**config.mk**
```make
export PLATFORM = asap7
export DESIGN_NAME = bldc_hall_decoder
export DESIGN_NICKNAME = d
export VERILOG_FILES = /design/src/rtl/bldc_pkg.sv /design/src/rtl/hall_input_filter.sv /design/src/rtl/bldc_hall_decoder.sv
export SDC_FILE = /design/constraint.sdc
export NUM_CORES = 1
export LEC_CHECK = 0
export ABC_AREA = 1
export BUFFER_PORTS_ARGS = -buffer_cell BUFx4_ASAP7_75t_R
export CAP_MARGIN = 20
export CORE_ASPECT_RATIO = 1.2
export CORE_MARGIN = 2
export CORE_UTILIZATION = 45
export CORNER = WC
export CTS_CLUSTER_DIAMETER = 30
export DETAILED_ROUTE_END_ITERATION = 8
export GPL_TIMING_DRIVEN = 0
export HOLD_SLACK_MARGIN = 12.0
export PLACE_DENSITY = 0.65
export SLEW_MARGIN = 20
export SYNTH_ARGS = -nofsm -noshare
export SYNTH_HDL_FRONTEND = slang
export SYNTH_SLANG_ARGS = --single-unit
```
**constraint.sdc**
```tcl
# times in ps, capacitances in fF
create_clock -name clk -period 695 [get_ports clk]
set_clock_uncertainty 15 [all_clocks]
set_input_delay 69.5 -clock clk [delete_from_list [all_inputs] [get_ports clk]]
set_output_delay 69.5 -clock clk [all_outputs]
set_load 2 [all_outputs]
```
**src/rtl/bldc_pkg.sv**
```systemverilog
// Shared BLDC definitions: Hall code map, sector geometry and step classification.
// The commutation/PWM block is expected to import this package as well.
package bldc_pkg;

   localparam int SECTORS   = 6;
   localparam int ELEC_SPAN = 1024;   // position counts per electrical revolution

   typedef logic [2:0] hall_code_t;   // {c, b, a}
   typedef logic [2:0] sector_t;

   // The two codes a healthy three-sensor arrangement never produces.
   localparam hall_code_t HALL_INVALID_LO = 3'b000;
   localparam hall_code_t HALL_INVALID_HI = 3'b111;

   // Indexed by the raw {c,b,a} code; entries for the invalid codes are don't-care.
   localparam sector_t HALL_TO_SECTOR [0:7] = '{
      3'd0,   // 000 invalid
      3'd0,   // 001
      3'd2,   // 010
      3'd1,   // 011
      3'd4,   // 100
      3'd5,   // 101
      3'd3,   // 110
      3'd0    // 111 invalid
   };

   // Angle at the start of each sector, in ELEC_SPAN counts.
   localparam logic [9:0] SECTOR_BASE [0:SECTORS-1] = '{
      10'd0, 10'd171, 10'd341, 10'd512, 10'd683, 10'd853
   };

   typedef enum logic [1:0] {
      STEP_FWD,
      STEP_REV,
      STEP_JUMP
   } step_t;

   function automatic logic hall_is_valid(input hall_code_t code);
      return (code != HALL_INVALID_LO) && (code != HALL_INVALID_HI);
   endfunction

   // Relation between two valid sectors; anything not one step either way is a jump.
   function automatic step_t classify_step(input sector_t old_s, input sector_t new_s);
      sector_t fwd_s;
      sector_t rev_s;
      fwd_s = (old_s == sector_t'(SECTORS - 1)) ? 3'd0 : old_s + 3'd1;
      rev_s = (old_s == 3'd0) ? sector_t'(SECTORS - 1) : old_s - 3'd1;
      if (new_s == fwd_s)      return STEP_FWD;
      else if (new_s == rev_s) return STEP_REV;
      else                     return STEP_JUMP;
   endfunction

endpackage

```
**src/rtl/hall_input_filter.sv**
```systemverilog
// Two-flop synchroniser plus stability filter for the raw Hall code.
// A new code is accepted once it has been seen unchanged for FILTER cycles;
// code_valid pulses for one cycle alongside each newly accepted code.
module hall_input_filter #(
   parameter int FILTER = 4,   // 1..255
   parameter int WIDTH  = 3
) (
   input  logic             clk,
   input  logic             rst_n,
   input  logic [WIDTH-1:0] din,
   output logic [WIDTH-1:0] code,
   output logic             code_valid
);

   localparam logic [7:0] FILTER_C = 8'(FILTER);

   logic [WIDTH-1:0] sync1_q;
   logic [WIDTH-1:0] sync2_q;
   logic [WIDTH-1:0] cand_q;
   logic [WIDTH-1:0] code_q;
   logic [7:0]       run_q;
   logic [7:0]       run_d;
   logic             valid_q;
   logic             accept;

   // Length of the current run of identical synchronised codes, saturating at FILTER.
   always_comb begin
      // NOTE: default assigned first so every path drives run_d and no latch is inferred.
      run_d = 8'd1;
      if (sync2_q == cand_q) begin
         run_d = (run_q == FILTER_C) ? run_q : run_q + 8'd1;
      end
   end

   assign accept = (sync2_q != code_q) && (run_d == FILTER_C);

   // Synchroniser, run tracking and accepted-code register.
   always_ff @(posedge clk or negedge rst_n) begin
      if (!rst_n) begin
         sync1_q <= '0;
         sync2_q <= '0;
         cand_q  <= '0;
         code_q  <= '0;
         run_q   <= '0;
         valid_q <= 1'b0;
      end else begin
         // NOTE: non-blocking assignments so each flop samples the pre-edge value of the previous stage.
         sync1_q <= din;
         sync2_q <= sync1_q;
         cand_q  <= sync2_q;
         run_q   <= run_d;
         valid_q <= accept;
         if (accept) begin
            code_q <= sync2_q;
         end
      end
   end

   assign code       = code_q;
   assign code_valid = valid_q;

endmodule

```
**src/rtl/bldc_hall_decoder.sv**
```systemverilog
// Hall sensor decoder: filtered Hall code -> sector, electrical position,
// direction, edge-to-edge period and stall/error status.
module bldc_hall_decoder
   import bldc_pkg::*;
#(
   parameter int FILTER  = 4,
   parameter int TIMEOUT = 1000000
) (
   input  logic        clk,
   input  logic        rst_n,
   input  logic        hall_a,
   input  logic        hall_b,
   input  logic        hall_c,
   output logic [15:0] feedback,
   output logic [2:0]  sector,
   output logic        direction,
   output logic [31:0] period,
   output logic        stalled,
   output logic        hall_error,
   output logic        valid
);

   localparam int         ANGLE_BITS = $clog2(ELEC_SPAN);
   localparam logic [31:0] TIMEOUT_C = 32'(TIMEOUT);

   typedef enum logic {
      ST_WAIT,   // no valid code seen since reset
      ST_RUN
   } state_t;

   state_t                     state_q, state_d;
   sector_t                    sector_q, sector_d;
   logic [15-ANGLE_BITS:0]     rev_q, rev_d;
   logic                       dir_q, dir_d;
   logic [31:0]                period_q, period_d;
   logic [31:0]                cnt_q, cnt_d;
   logic                       stalled_q, stalled_d;
   logic                       err_q, err_d;

   hall_code_t code;
   logic       code_valid;
   sector_t    new_sector;
   step_t      step;

   hall_input_filter #(
      .FILTER (FILTER),
      .WIDTH  (3)
   ) u_filter (
      .clk        (clk),
      .rst_n      (rst_n),
      .din        ({hall_c, hall_b, hall_a}),
      .code       (code),
      .code_valid (code_valid)
   );

   assign new_sector = HALL_TO_SECTOR[code];
   assign step       = classify_step(sector_q, new_sector);

   // Next-state logic: timer/stall every cycle, sector tracking on each accepted code.
   always_comb begin
      state_d   = state_q;
      sector_d  = sector_q;
      rev_d     = rev_q;
      dir_d     = dir_q;
      period_d  = period_q;
      stalled_d = stalled_q;
      err_d     = err_q;
      cnt_d     = (cnt_q == TIMEOUT_C) ? cnt_q : cnt_q + 32'd1;

      if (cnt_q == TIMEOUT_C) begin
         stalled_d = 1'b1;
         period_d  = '0;
      end

      if (code_valid) begin
         if (!hall_is_valid(code)) begin
            // Position and timing hold; the next valid code is judged against sector_q.
            err_d = 1'b1;
         end else if (state_q == ST_WAIT) begin
            state_d   = ST_RUN;
            sector_d  = new_sector;
            rev_d     = '0;
            dir_d     = 1'b0;
            period_d  = '0;
            cnt_d     = '0;
            stalled_d = 1'b0;
            err_d     = 1'b0;
         end else begin
            sector_d = new_sector;
            cnt_d    = '0;
            unique case (step)
               STEP_FWD: begin
                  if (sector_q == sector_t'(SECTORS - 1)) rev_d = rev_q + 1'b1;
                  // A period is only meaningful between two same-direction, unstalled edges.
                  period_d  = (!dir_q && !stalled_q) ? cnt_q + 32'd1 : '0;
                  dir_d     = 1'b0;
                  stalled_d = 1'b0;
                  err_d     = 1'b0;
               end
               STEP_REV: begin
                  if (sector_q == 3'd0) rev_d = rev_q - 1'b1;
                  period_d  = (dir_q && !stalled_q) ? cnt_q + 32'd1 : '0;
                  dir_d     = 1'b1;
                  stalled_d = 1'b0;
                  err_d     = 1'b0;
               end
               default: begin
                  // Non-adjacent jump: resync the sector but keep rev and direction.
                  period_d = '0;
                  err_d    = 1'b1;
               end
            endcase
         end
      end
   end

   // Decoder state registers.
   always_ff @(posedge clk or negedge rst_n) begin
      if (!rst_n) begin
         state_q   <= ST_WAIT;
         sector_q  <= '0;
         rev_q     <= '0;
         dir_q     <= 1'b0;
         period_q  <= '0;
         cnt_q     <= '0;
         stalled_q <= 1'b0;
         err_q     <= 1'b0;
      end else begin
         state_q   <= state_d;
         sector_q  <= sector_d;
         rev_q     <= rev_d;
         dir_q     <= dir_d;
         period_q  <= period_d;
         cnt_q     <= cnt_d;
         stalled_q <= stalled_d;
         err_q     <= err_d;
      end
   end

   // rev * ELEC_SPAN + base; base < ELEC_SPAN so concatenation is the sum mod 2^16.
   assign feedback   = {rev_q, SECTOR_BASE[sector_q]};
   assign sector     = sector_q;
   assign direction  = dir_q;
   assign period     = period_q;
   assign stalled    = stalled_q;
   assign hall_error = err_q;
   assign valid      = (state_q == ST_RUN);

endmodule

```
# Word-level counts from Yosys, hierarchy flattened
# Memory sizes are Yosys's and may differ from the RTL's.
# Cells that the tools add are included.
word_totals:
  regBits: 98
  rom_bits: 104
  in_bits: 5
  out_inout_bits: 55
  elab_cells: 86
  n_memories: 2
classes:
  addsub: 6
  n_lt_le_gt_ge: 2
  n_eq_ne: 13
  mux: 34
  bitwise: 2
  n_reduce_logical: 13
memory_table:
  columns: ["name", "words", "word_bits", "read_ports", "rd_clocked_by_memory_dff", "wr", "line_no", "source"]
  rows:
  - ["(no name shown)", 8, 10, 1, 0, 0, "bldc_hall_decoder.sv:141", "assign feedback = {rev_q, SECTOR_BASE[sector_q]};"]
  - ["(no name shown)", 8, 3, 1, 0, 0, "bldc_hall_decoder.sv:56", "assign new_sector = HALL_TO_SECTOR[code];"]
ops:
  columns: ["cell", "count"]
  rows:
  - ["32-bit 2-to-1 mux", 9]
  - ["32-bit case mux with 2 select lines", 1]
  - ["32-bit by 1-bit adder with 32-bit output, second input constant", 1]
  - ["32-bit by 20-bit equality test with 1-bit output, second input constant", 1]
  - ["10-bit 2-to-1 mux", 2]
  - ["6-bit 2-to-1 mux", 3]
  - ["8-bit by 3-bit equality test with 1-bit output, second input constant", 2]
  - ["8-bit 2-to-1 mux", 2]
  - ["3-bit 2-to-1 mux", 4]
  - ["6-bit case mux with 2 select lines", 1]
  - ["3-bit equality test", 3]
  - ["1-bit 2-to-1 mux", 9]
  - ["3-bit inequality test, second input constant", 3]
  - ["8-bit by 1-bit adder with 8-bit output, second input constant", 1]
  - ["4-bit >= comparator, second input constant", 2]
  - ["3-bit NOT with 4-bit output", 2]
  - ["6-bit by 1-bit adder with 6-bit output, second input constant", 1]
  - ["6-bit by 1-bit subtractor with 6-bit output, second input constant", 1]
  - ["5-bit AND reduction", 1]
  - ["1-bit logical AND", 4]
  - ["2-bit 2-to-1 mux", 2]
  - ["3-bit by 1-bit adder with 3-bit output, second input constant", 1]
  - ["3-bit equality test, second input constant", 1]
  - ["3-bit zero test", 1]
  - ["11 further kinds", 12]

# Longest topological paths before layout
# Gate-level depths: netlist of the first run.
depth:
  word_depth: 13
  ltp_mapped: 15

# Cells and area by module
# Synthesis of the first run repeated with hierarchy kept, for this count alone.
unflattened:
  hier_cells: 544
  hier_area_um2: 82.406
by_module_without_submodules:
  columns: ["module", "n_inst", "cells_per_inst", "area_each_um2", "seq_area_each_um2"]
  rows:
  - ["bldc_hall_decoder", 1, 439, 65.377, 29.189]
  - ["hall_input_filter", 1, 105, 17.029, 7.961]

# Worst setup path before layout of the first run
# No wires, ideal clock.
synth_timing:
  kind: "reg-to-reg"
  startpoint: "reg u_filter.code_q[2] (netlist: u_filter.code[2])"
  endpoint: "reg period_q[29] (netlist: period[29])"
  setup_ps: 40.1
  t_arrival_ps: 484.7
  required_time_ps: 639.9
  setup_slack_ps: 155.2
  path_stages_with_launch: 12
  path_buffers: 2
  cell_sequence: "DFFASRHQNx1 > INVx1 > OAI21x1 > OA21x2 > NOR2x2 > INVx3 > OR3x1 > AO21x1 > AO21x1 > BUFx6f > BUFx12f > OAI22x1"
synth_between:
  elab_chain_len: 12
  word_cells_on_any_way: 17
  classes_between: "4 x eq/ne; 8 x mux; 1 x bitwise; 3 x reduce/logical; 1 x memory"
synth_rtl:
  columns: ["item", "line_no", "source"]
  rows:
  - ["start, declared", "hall_input_filter.sv:20", "logic [WIDTH-1:0] code_q;"]
  - ["start signal, assigned", "hall_input_filter.sv:54", "code_q <= sync2_q;"]
  - ["3-bit NOT with 4-bit output (implied by the code)", "bldc_hall_decoder.sv:56", null]
  - ["memory read 8 x 3 bit", null, null]
  - ["3-bit 2-to-1 mux (implied by the code) (2 in a row)", "bldc_hall_decoder.sv:56", null]
  - ["3-bit equality test", "bldc_pkg.sv:49", "else if (new_s == rev_s) return STEP_REV;"]
  - ["2-bit 2-to-1 mux", "bldc_pkg.sv:49", null]
  - ["2-bit 2-to-1 mux", "bldc_pkg.sv:48", "if (new_s == fwd_s) return STEP_FWD;"]
  - ["2-bit by 1-bit equality test with 1-bit output / 2-bit zero test (equally long branches)", "bldc_hall_decoder.sv:91", "unique case (step)"]
  - ["32-bit case mux with 2 select lines", "bldc_hall_decoder.sv:91", null]
  - ["32-bit 2-to-1 mux", "bldc_hall_decoder.sv:79", "end else if (state_q == ST_WAIT) begin"]
  - ["32-bit 2-to-1 mux *", "bldc_hall_decoder.sv:76", "if (!hall_is_valid(code)) begin"]
  - ["32-bit 2-to-1 mux *", "bldc_hall_decoder.sv:75", "if (code_valid) begin"]
  - ["via period_d[29]", "bldc_hall_decoder.sv:35", "logic [31:0] period_q, period_d;"]
  - ["end signal, assigned", "bldc_hall_decoder.sv:133", "period_q <= period_d;"]
  - ["end, declared", "bldc_hall_decoder.sv:35", null]
# The timed path passes the listed nets; every way through them passes the cells marked *. The select of a mux whose other input is x is not followed.
# A chain may end at the register's enable or synchronous reset.

# Worst setup path after layout of the first run
# Same ends and word-level chain as after synthesis.

==> flow_summary_export.csv, run 1 <==
group,metric,value,unit
outcome,status,"finished, final reports clean",
clocking,clkSlewWorstSetupHoldPaths,43,ps
sta,min_period,594,ps
floorplanning,num_rows,53,
clocking,tritoncts,"built",
pwr,p_int,0.000122,W
floorplanning,io-pin-count,60,
sta,report.final.setup_viol,0,
worst_setup_path,cp_common_cell,"AO21x1",
sta,setup_slack,101,ps
route,wirelength,1390,µm
min_path,hold_path.class,"input pin to async pin",
route,drtIter0Drc,72,
worst_setup_path,worstPathMaxFanout,10,
worst_setup_path,worst-endpoint-required,744,ps
clocking,ctsResizeCount,0,
worst_setup_path,worstPathArrival,642,ps
logic_synthesis,yosys.area.top_type,"DFFASRHQNx1",
floorplanning,core,172,µm²
sta,worst_pin_slew,121,ps
pwr,power.density,1950,nW/µm²
logic_synthesis,ys_warn_count,1,
sta,hold_viol,0,
finish,postLayoutCellArea,95.5,µm²
logic_synthesis,syn_inst,523,
worst_setup_path,endpoint_kind,"flop",
route,drc_errors,0,
route,wl_per_cell,1.70,µm
sta,slew_headroom,62.2,%
logic_synthesis,ys_top_cells_by_area,"DFFASRHQNx1, NOR2x1, OAI22x1, XOR2x2, INVx1",
pwr,clkPwrFrac,39.5,%
logic_synthesis,synth_area,78.6,µm²
pwr,leakage,1240,nW
clocking,clk_latency,98,ps
worst_setup_path,crit_slowest_cell,"DFFASRHQNx1",
sta,whs,20.5,ps
pwr,vdd_drop_max,933,µV
pwr,combPwrFrac,15.6,%
floorplanning,die-width,16.1,µm
logic_synthesis,synthFlopType,"DFFASRHQNx1",
worst_setup_path,critical_path_class,"flop to flop",
floorplanning,start_util,45.8,%
finish,num_antenna_cells,0,
pwr,p_sw_share,33.9,%
worst_setup_path,cp-start-kind,"flop",
logic_synthesis,synth_top_area_share,47.3,%
route,via_per_inst,6.02,
pwr,p_seq_share,44.9,%
clocking,htree_num_levels,3,
global_route,grt_max_degree,32,
place,hpwlAfterDp,1110,µm
route,ant_nets,0,
clocking,cts_num_sinks,98,
clocking,cts_made_buffers,9,
global_route,grt_use_total,5.86,%
clocking,clockBufferDepth,2,
sta,setup-tns-final,0,ps
flow_run,drv_cap,0,
finish,layout-drive-gt1-share,29.2,%
sta,drv_slew,0,
finish,fin_util,55.7,%
worst_setup_path,worstPathCellList,"INVx1 -> OAI21x1 -> OA21x2 -> NOR2x2 -> INVx3 -> OR3x1 -> AO21x1 -> AO21x1 -> BUFx6f -> BUFx12f -> OAI22x1",
sta,rsz0062_at_grt,"false",
logic_synthesis,seq_area_frac_synth,47.3,%
place,dp_slack,107,ps
place,gp_congestion,0.556,
pwr,power.switching,0.0000630,W
global_route,grt_pass1_vias,4694,
sta,fmax,1680,MHz
worst_setup_path,max_stage_delay,130,ps
floorplanning,die_area,297,µm²
logic_synthesis,ys_seq_elements,98,
route,drt-pass1-iter-count,4,
finish,area_growth_syn_to_layout,21.5,%
global_route,grt_pass1_wl,2280,µm
sta,fin_crit_sh,85.4,%
logic_synthesis,synth_cell_type_count,39,
route,vias,4914,
logic_synthesis,async_reset_ff_share,100,%
global_route,overflow,0,
logic_synthesis,postSynthAreaPerCell,0.150,µm²
floorplanning,chipHeight,18.5,µm
finish,fin_nets,711,
clocking,cts_root_buf,"BUFx4",
place,placed_cell_area,92.9,µm²
place,io_buffers,59,
## layout make-up
| class | instances | area, µm² |
|---|---|---|
| sequential | 98 | 37.1 |
| tie | 98 | 4.29 |
| inverter | 95 | 4.46 |
| multi-input combinational | 302 | 33.8 |
| tap | 106 | 3.09 |
| clock inverter | 5 | 0.452 |
| timing repair buffer | 74 | 7.87 |
| buffer | 27 | 3.12 |
| fill | 931 | 76.0 |
| clock buffer | 11 | 1.27 |
## worst paths after layout
| check | start | endpoint | slack (ps) | depth (start not counted) |
|---|---|---|---|---|
| max | u_filter.code[2]$_DFFE_PN0P_ | period[29]$_DFF_PN0_ | 101 | 11 |
| min | rst_n | period[16]$_DFF_PN0_ | 20 | 4 |
| max reg2reg | u_filter.code[2]$_DFFE_PN0P_ | period[29]$_DFF_PN0_ | 101 | 11 |
| min reg2reg | u_filter.sync1_q[0]$_DFF_PN0_ | u_filter.sync2_q[0]$_DFF_PN0_ | 51 | 1 |
| max in group asynchronous | rst_n | u_filter.sync2_q[0]$_DFF_PN0_ | 567 | 5 |
| min in group clk | hall_a | u_filter.sync1_q[0]$_DFF_PN0_ | 41 | 4 |
## Yosys cell counts (2+ instances only)
library cell  instances
XOR2x2               26
DFFASRHQNx1          98
OAI22x1              31
AOI21x1               9
NAND2x2               8
OR4x1                 2
AND2x4                2
NAND2x1              33
INVx1                84
AO21x1               25
BUFx6f                5
AND4x1               10
NOR2x1               66
NOR3x1                4
OR3x1                 9
BUFx12f               4
AO22x2                3
OR2x2                 2
INVx2                 7
AND3x1               17
BUFx3                 2
OA21x2               10
BUFx2                16
NAND3x1               2
XNOR2x2              11
NOR2x2                4
OAI21x1              11
AND2x2               10
AND5x1                2
## metal layers
metal  vias up  routed length [µm]  track usage, %
M3         196                 741            12.7
M1        1904                   -               -
M7           -                   0               0
M5           0                  40            1.68
M6           0                   0               0
M2        2758                 515            12.4
M4          56                  92            1.64
## placed cells by master (no fill, tap or decap), types with 17 or more instances in the layout
cell type and instances:
INVx1 84, NOR2x1 66, OAI22x1 31, BUFx4 67
BUFx2 28, TIEHIx1 98, DFFASRHQNx1 98, XOR2x2 26
NAND2x1 33, AO21x1 25, AND3x1 17
## power by group through the flow
| stage | clock network (W) | logic [W] | registers, W |
|---|---|---|---|
| finish | 0.0000735 | 0.0000290 | 0.0000834 |
| detailed placement | 0 | 0.0000281 | 0.0000861 |
| global route | 0.0000795 | 0.0000308 | 0.0000837 |
| global placement | 0 | 0.0000264 | 0.0000861 |
| floorplan | 0 | 0.0000220 | 0.0000858 |
| CTS | 0.0000750 | 0.0000291 | 0.0000835 |
## critical path: cells and delay by family (launching register included)
family,cells,cell delay [ps]
AO/OA/AOI/OAI,5,163
buffers and inverters,4,151
flip-flops,1,130
AND/OR/NAND/NOR,2,93
## registers in the layout, summed over array words and instances, names as in the netlist
register,cells
cnt_q,32
stalled,1
u_filter.code_valid,1
valid,1
u_filter.code,3
u_filter.sync2_q,3
u_filter.sync1_q,3
sector,3
rev_q,6
direction,1
u_filter.run_q,8
u_filter.cand_q,3
period,32
hall_error,1
## cell families (layout without fill, tap and decap cells)
group / Yosys count / count (layout) / synth area share (%)
AOI/OAI and AO/OA: 90 / 90 / 13.5
xor gates and xnor gates: 37 / 37 / 7.55
adders and majority gates: 1 / 1 / 0.260
buffers and inverters: 122 / 212 / 9.65
DFF: 98 / 98 / 47.3
other: 1 / 98 / 0.0557
and+or+nand+nor: 174 / 174 / 21.7
## metrics by stage
| step | total power [W] | instances |
|---|---|---|
| floorplan | 0.000108 | 620 |
| global placement | 0.000112 | 785 |
| detailed placement | 0.000114 | 788 |
| CTS | 0.000188 | 816 |
| global route | 0.000194 | 816 |
| finish | 0.000186 | 816 |
## repair_timing
action,CTS,global route
hold endpoints to repair,74,0
setup buffers,0,0
hold buffers,12,0
setup endpoints to repair,0,0
Note: power is estimated with default switching activity, not from simulation.
==> inputs of run 2 (changes only) <==
--- a/config.mk
+++ b/config.mk
@@ -16,6 +16,7 @@
 export DETAILED_ROUTE_END_ITERATION = 8
 export GPL_TIMING_DRIVEN = 0
 export HOLD_SLACK_MARGIN = 12.0
+export MAX_ROUTING_LAYER = M5
 export PLACE_DENSITY = 0.65
 export SLEW_MARGIN = 20
 export SYNTH_ARGS = -nofsm -noshare
==> constraint.sdc (replaced) <==
# times in ps, capacitances in fF
create_clock -name clk -period 695 [get_ports clk]
set_clock_uncertainty 15 [all_clocks]
set_input_delay 139 -clock clk [delete_from_list [all_inputs] [get_ports clk]]
set_output_delay 139 -clock clk [all_outputs]
set_load 2 [all_outputs]
==> flow_summary_export.csv, run 2 (synthesis results as in run 1) <==
group,metric,value,unit
finish,layout_common_cells,"DFFASRHQNx1, TIEHIx1, INVx1, BUFx4, NOR2x1",
clocking,hold_buffers,0,
clocking,ctsResizeCount,0,
global_route,grt_use_total,7.56,%
worst_setup_path,critical_path_class,"flop to flop",
sta,whs,23.1,ps
global_route,grt_pass1_vias,4639,
place,hpwlAfterDp,1110,µm
worst_setup_path,worst-endpoint-required,744,ps
floorplanning,core,172,µm²
route,ant_nets,0,
global_route,grt_max_degree,32,
floorplanning,chipHeight,18.5,µm
sta,worst_pin_slew,108,ps
worst_setup_path,endpoint_kind,"flop",
route,wl_m2,513,µm
worst_setup_path,worstPathArrival,642,ps
route,drc_errors,0,
place,gp_congestion,0.617,
clocking,clkSlewWorstSetupHoldPaths,43,ps
clocking,cts_root_buf,"BUFx4",
finish,fin_nets,699,
clocking,cts_made_buffers,9,
floorplanning,die-width,16.1,µm
sta,setup_slack,102,ps
sta,hold_viol,0,
outcome,status,"finished, final reports clean",
min_path,hold_path.class,"input pin to async pin",
floorplanning,num_rows,53,
route,wl_per_cell,1.71,µm
worst_setup_path,cp-start-kind,"flop",
finish,num_antenna_cells,0,
flow_run,drv_cap,0,
route,vias,4838,
clocking,clockBufferDepth,2,
sta,fin_crit_sh,85.3,%
floorplanning,start_util,45.8,%
sta,fmax,1690,MHz
pwr,vdd_drop_max,928,µV
clocking,cts_num_sinks,98,
sta,report.final.setup_viol,0,
floorplanning,io-pin-count,60,
sta,slew_headroom,66.2,%
route,drtIter0Drc,77,
sta,drv_slew,0,
floorplanning,die_area,297,µm²
route,wirelength,1380,µm
clocking,tritoncts,"built",
worst_setup_path,max_stage_delay,130,ps
clocking,cts_setup_buffers,0,
finish,area_growth_syn_to_layout,20.4,%
sta,setup-tns-final,0,ps
clocking,htree_num_levels,3,
worst_setup_path,worstPathCellList,"INVx1 -> OAI21x1 -> OA21x2 -> NOR2x2 -> INVx3 -> OR3x1 -> AO21x1 -> AO21x1 -> BUFx6f -> BUFx12f -> OAI22x1",
worst_setup_path,cp_common_cell,"AO21x1",
route,drt-pass1-iter-count,4,
route,wl_m4,88,µm
route,via_per_inst,6.02,
global_route,overflow,0,
place,io_buffers,59,
global_route,grt_pass1_wl,2250,µm
worst_setup_path,crit_slowest_cell,"DFFASRHQNx1",
sta,rsz0062_at_grt,"false",
sta,min_period,593,ps
clocking,clk_latency,98,ps
place,dp_slack,107,ps
pwr,power.density,1950,nW/µm²
route,wl_m3,731,µm
pwr,leakage,1230,nW
worst_setup_path,worstPathMaxFanout,10,
finish,layout-drive-gt1-share,27.9,%
[run 2: area by class of cell]
cell class              instances  area (µm²)
fillers                       929        76.9
flip-flops and latches         98        37.1
multi-input cells             302        33.8
repair buffers                 62        7.00
inverters                      95        4.46
tie cells                      98        4.29
plain buffers                  27        3.12
well taps                     106        3.09
clock buffers                  11        1.27
clock inverters                 5       0.452
[run 2: worst max-delay path: cells and delay by family, from the launching register on]
family	cells	cell delay [ps]
buffers and inverters	4	151
and+or+nand+nor	2	93
DFF	1	130
AOI/OAI and AO/OA	5	163
[run 2: worst paths after layout]
kind / from / end / slack [ps] / depth (start not counted)
worst max-delay path: u_filter.code[2]$_DFFE_PN0P_ / period[29]$_DFF_PN0_ / 102 / 11
worst min-delay path: rst_n / period[13]$_DFF_PN0_ / 23 / 1
worst max register to register: u_filter.code[2]$_DFFE_PN0P_ / period[29]$_DFF_PN0_ / 102 / 11
worst min register to register: u_filter.sync1_q[0]$_DFF_PN0_ / u_filter.sync2_q[0]$_DFF_PN0_ / 51 / 1
max in group asynchronous: rst_n / u_filter.sync1_q[0]$_DFF_PN0_ / 510 / 3
min in group clk: hall_b / u_filter.sync1_q[1]$_DFF_PN0_ / 31 / 1
[run 2: stage by stage]
stage          instance area, µm²  total power, W  std cells  utilization (%)
6_report                     94.6        0.000185        804             55.2
5_1_grt                      94.6        0.000193        804             55.2
4_1_cts                      94.6        0.000187        804             55.2
3_5_place_dp                 92.9        0.000114        788             54.2
3_3_place_gp                 91.9        0.000112        785             53.6
2_1_floorplan                82.8        0.000108        620                -
[run 2: per-layer routing]
layer	GRT usage, %	up-vias	share of wire (%)
M1	-	1880	-
M6	-	0	0
M3	12.5	181	53
M5	1.76	0	3.2
M4	1.79	54	6.4
M2	12.1	2723	37
M7	-	-	0
[run 2: power breakdown]
group          leakage [nW]  switching (W)  internal [W]
clock network          28.9      0.0000444     0.0000290
logic                  1020      0.0000156     0.0000115
registers               187     0.00000271     0.0000805
total                  1230      0.0000627      0.000121
==> inputs of run 3 (changes only) <==
--- a/config.mk
+++ b/config.mk
@@ -10,14 +10,14 @@
 export CAP_MARGIN = 20
 export CORE_ASPECT_RATIO = 1.2
 export CORE_MARGIN = 2
-export CORE_UTILIZATION = 45
+export CORE_UTILIZATION = 60
 export CORNER = WC
 export CTS_CLUSTER_DIAMETER = 30
 export DETAILED_ROUTE_END_ITERATION = 8
-export GPL_TIMING_DRIVEN = 0
+export GPL_TIMING_DRIVEN = 1
 export HOLD_SLACK_MARGIN = 12.0
 export MAX_ROUTING_LAYER = M5
-export PLACE_DENSITY = 0.65
+export PLACE_DENSITY = 0.82
 export SLEW_MARGIN = 20
 export SYNTH_ARGS = -nofsm -noshare
 export SYNTH_HDL_FRONTEND = slang
==> constraint.sdc (replaced) <==
# times in ps, capacitances in fF
create_clock -name clk -period 695 [get_ports clk]
set_clock_uncertainty 15 [all_clocks]
set_input_delay 104.25 -clock clk [delete_from_list [all_inputs] [get_ports clk]]
set_output_delay 104.25 -clock clk [all_outputs]
set_load 2 [all_outputs]
==> flow_summary_export.csv, run 3 (synthesis results as in run 1) <==
group,metric,value,unit
min_path,hold_path.class,"input pin to flop",
clocking,clk_latency,95,ps
floorplanning,num_rows,45,
place,placed_cells,747,
finish,layout-drive-gt1-share,25.8,%
worst_setup_path,reg2reg_from,"sector[0]$_DFFE_PN0P_",
global_route,overflow,0,
worst_setup_path,critical_path_class,"flop to flop",
global_route,grt_pass1_wl,2200,µm
route,ant_nets,0,
route,drt-pass1-iter-count,4,
worst_setup_path,cp-endpoint,"rev_q[5]$_DFFE_PN0P_",
clocking,ctsResizeCount,0,
sta,whs,27.6,ps
worst_setup_path,crit_slowest_cell,"DFFASRHQNx1",
route,wirelength,1300,µm
worst_setup_path,worstPathMaxFanout,8,
sta,fin_crit_sh,87.7,%
sta,min_period,610,ps
finish,fin_nets,677,
place,io_buffers,59,
route,vias,4839,
finish,num_antenna_cells,0,
clocking,tritoncts,"built",
route,via_per_inst,6.33,
finish,area_growth_syn_to_layout,15.6,%
pwr,leakage,1130,nW
worst_setup_path,r2r-end,"rev_q[5]$_DFFE_PN0P_",
pwr,vdd_drop_max,1060,µV
worst_setup_path,cp_common_cell,"NAND2x2",
clocking,clkSlewWorstSetupHoldPaths,40,ps
sta,slew_headroom,31.3,%
route,drc_errors,0,
finish,fin_cells,765,
floorplanning,io-pin-count,60,
clocking,cts_made_buffers,9,
clocking,clockBufferDepth,2,
flow_run,drv_cap,0,
pwr,power.density,2020,nW/µm²
floorplanning,chipHeight,16.5,µm
floorplanning,die-width,14.4,µm
clocking,cts_num_sinks,98,
sta,hold_viol,0,
worst_setup_path,regToRegSetupSlack,85,ps
clocking,hold_buffers,3,
worst_setup_path,worstPathArrival,661,ps
worst_setup_path,crit_cells,12,
clocking,cts_root_buf,"BUFx4",
place,hpwlAfterDp,1010,µm
worst_setup_path,crit_buf_inv,1,
clocking,cts_setup_buffers,0,
global_route,grt_pass1_vias,4647,
worst_setup_path,worstPathCellList,"INVx6 -> NAND2x2 -> OAI21x1 -> XOR2x2 -> NAND2x2 -> NOR2x2 -> NOR2x1 -> AO21x2 -> NOR2x2 -> AND2x4 -> OAI21x1 -> NAND2x2",
route,wl_per_cell,1.70,µm
worst_setup_path,worst-endpoint-required,747,ps
worst_setup_path,endpoint_kind,"flop",
floorplanning,die_area,239,µm²
worst_setup_path,cp-start-kind,"flop",
global_route,grt_max_degree,62,
sta,setup-tns-final,0,ps
floorplanning,core,126,µm²
floorplanning,start_util,62.4,%
worst_setup_path,r2r_cells,12,
sta,worst_pin_slew,220,ps
sta,rsz0062_at_grt,"false",
sta,drv_slew,0,
worst_setup_path,path_delay_family,"simple AND/OR/NAND/NOR gates",
place,gp_congestion,0.588,
worst_setup_path,critPathLaunch,"sector[0]$_DFFE_PN0P_",
sta,report.final.setup_viol,0,
global_route,grt_use_total,8.82,%
route,drtIter0Drc,91,
clocking,htree_num_levels,3,
finish,layout_common_cells,"DFFASRHQNx1, TIEHIx1, INVx1, BUFx4, NOR2x1",
sta,fmax,1640,MHz
worst_setup_path,max_stage_delay,162,ps
outcome,status,"finished, final reports clean",
finish,fin_util,72.1,%
run 3: worst min path at each step:
stage	startpoint	end	slack [ps]	depth (start not counted)
floorplan	u_filter.sync1_q[0]$_DFF_PN0_	u_filter.sync2_q[0]$_DFF_PN0_	52	1
detailed placement	u_filter.sync1_q[2]$_DFF_PN0_	u_filter.sync2_q[2]$_DFF_PN0_	54	1
global route	hall_a	u_filter.sync1_q[0]$_DFF_PN0_	19	2
CTS	hall_a	u_filter.sync1_q[0]$_DFF_PN0_	24	2
finish	hall_a	u_filter.sync1_q[0]$_DFF_PN0_	28	2
global placement	u_filter.sync1_q[0]$_DFF_PN0_	u_filter.sync2_q[0]$_DFF_PN0_	55	1
run 3: stage by stage:
stage | instance area [µm²] | total power [W] | setup slack, ps
floorplan | 82.8 | 0.000108 | 155
global route | 90.9 | 0.000190 | 62.3
finish | 90.9 | 0.000183 | 85.4
detailed placement | 88.9 | 0.000112 | 92.8
CTS | 90.9 | 0.000184 | 85.9
global placement | 88.9 | 0.000112 | 98.5
run 3: routing by layer:
layer	wire, µm	share of wire [%]	GRT usage, %	up-vias
M1	-	-	-	1834
M2	460	35	14.7	2713
M3	696	53	14.5	249
M4	106	8.1	1.67	43
M5	39	3.0	2.10	0
M6	0	0	-	0
M7	0	0	-	-
run 3: area by class of cell:
cell class,count,area [µm²]
timing repair buffer,67,6.81
multi-input combinational,302,33.8
fill,632,35.1
sequential,98,37.1
tie,98,4.29
tap,90,2.62
clock buffer,14,1.62
inverter,95,4.46
clock inverter,1,0.0875
run 3: power by group:
group          leakage, nW  switching (W)  internal, W
clock network         29.0      0.0000402    0.0000333
logic                  916      0.0000147   0.00000980
registers              187     0.00000354    0.0000806
total                 1130      0.0000584     0.000124
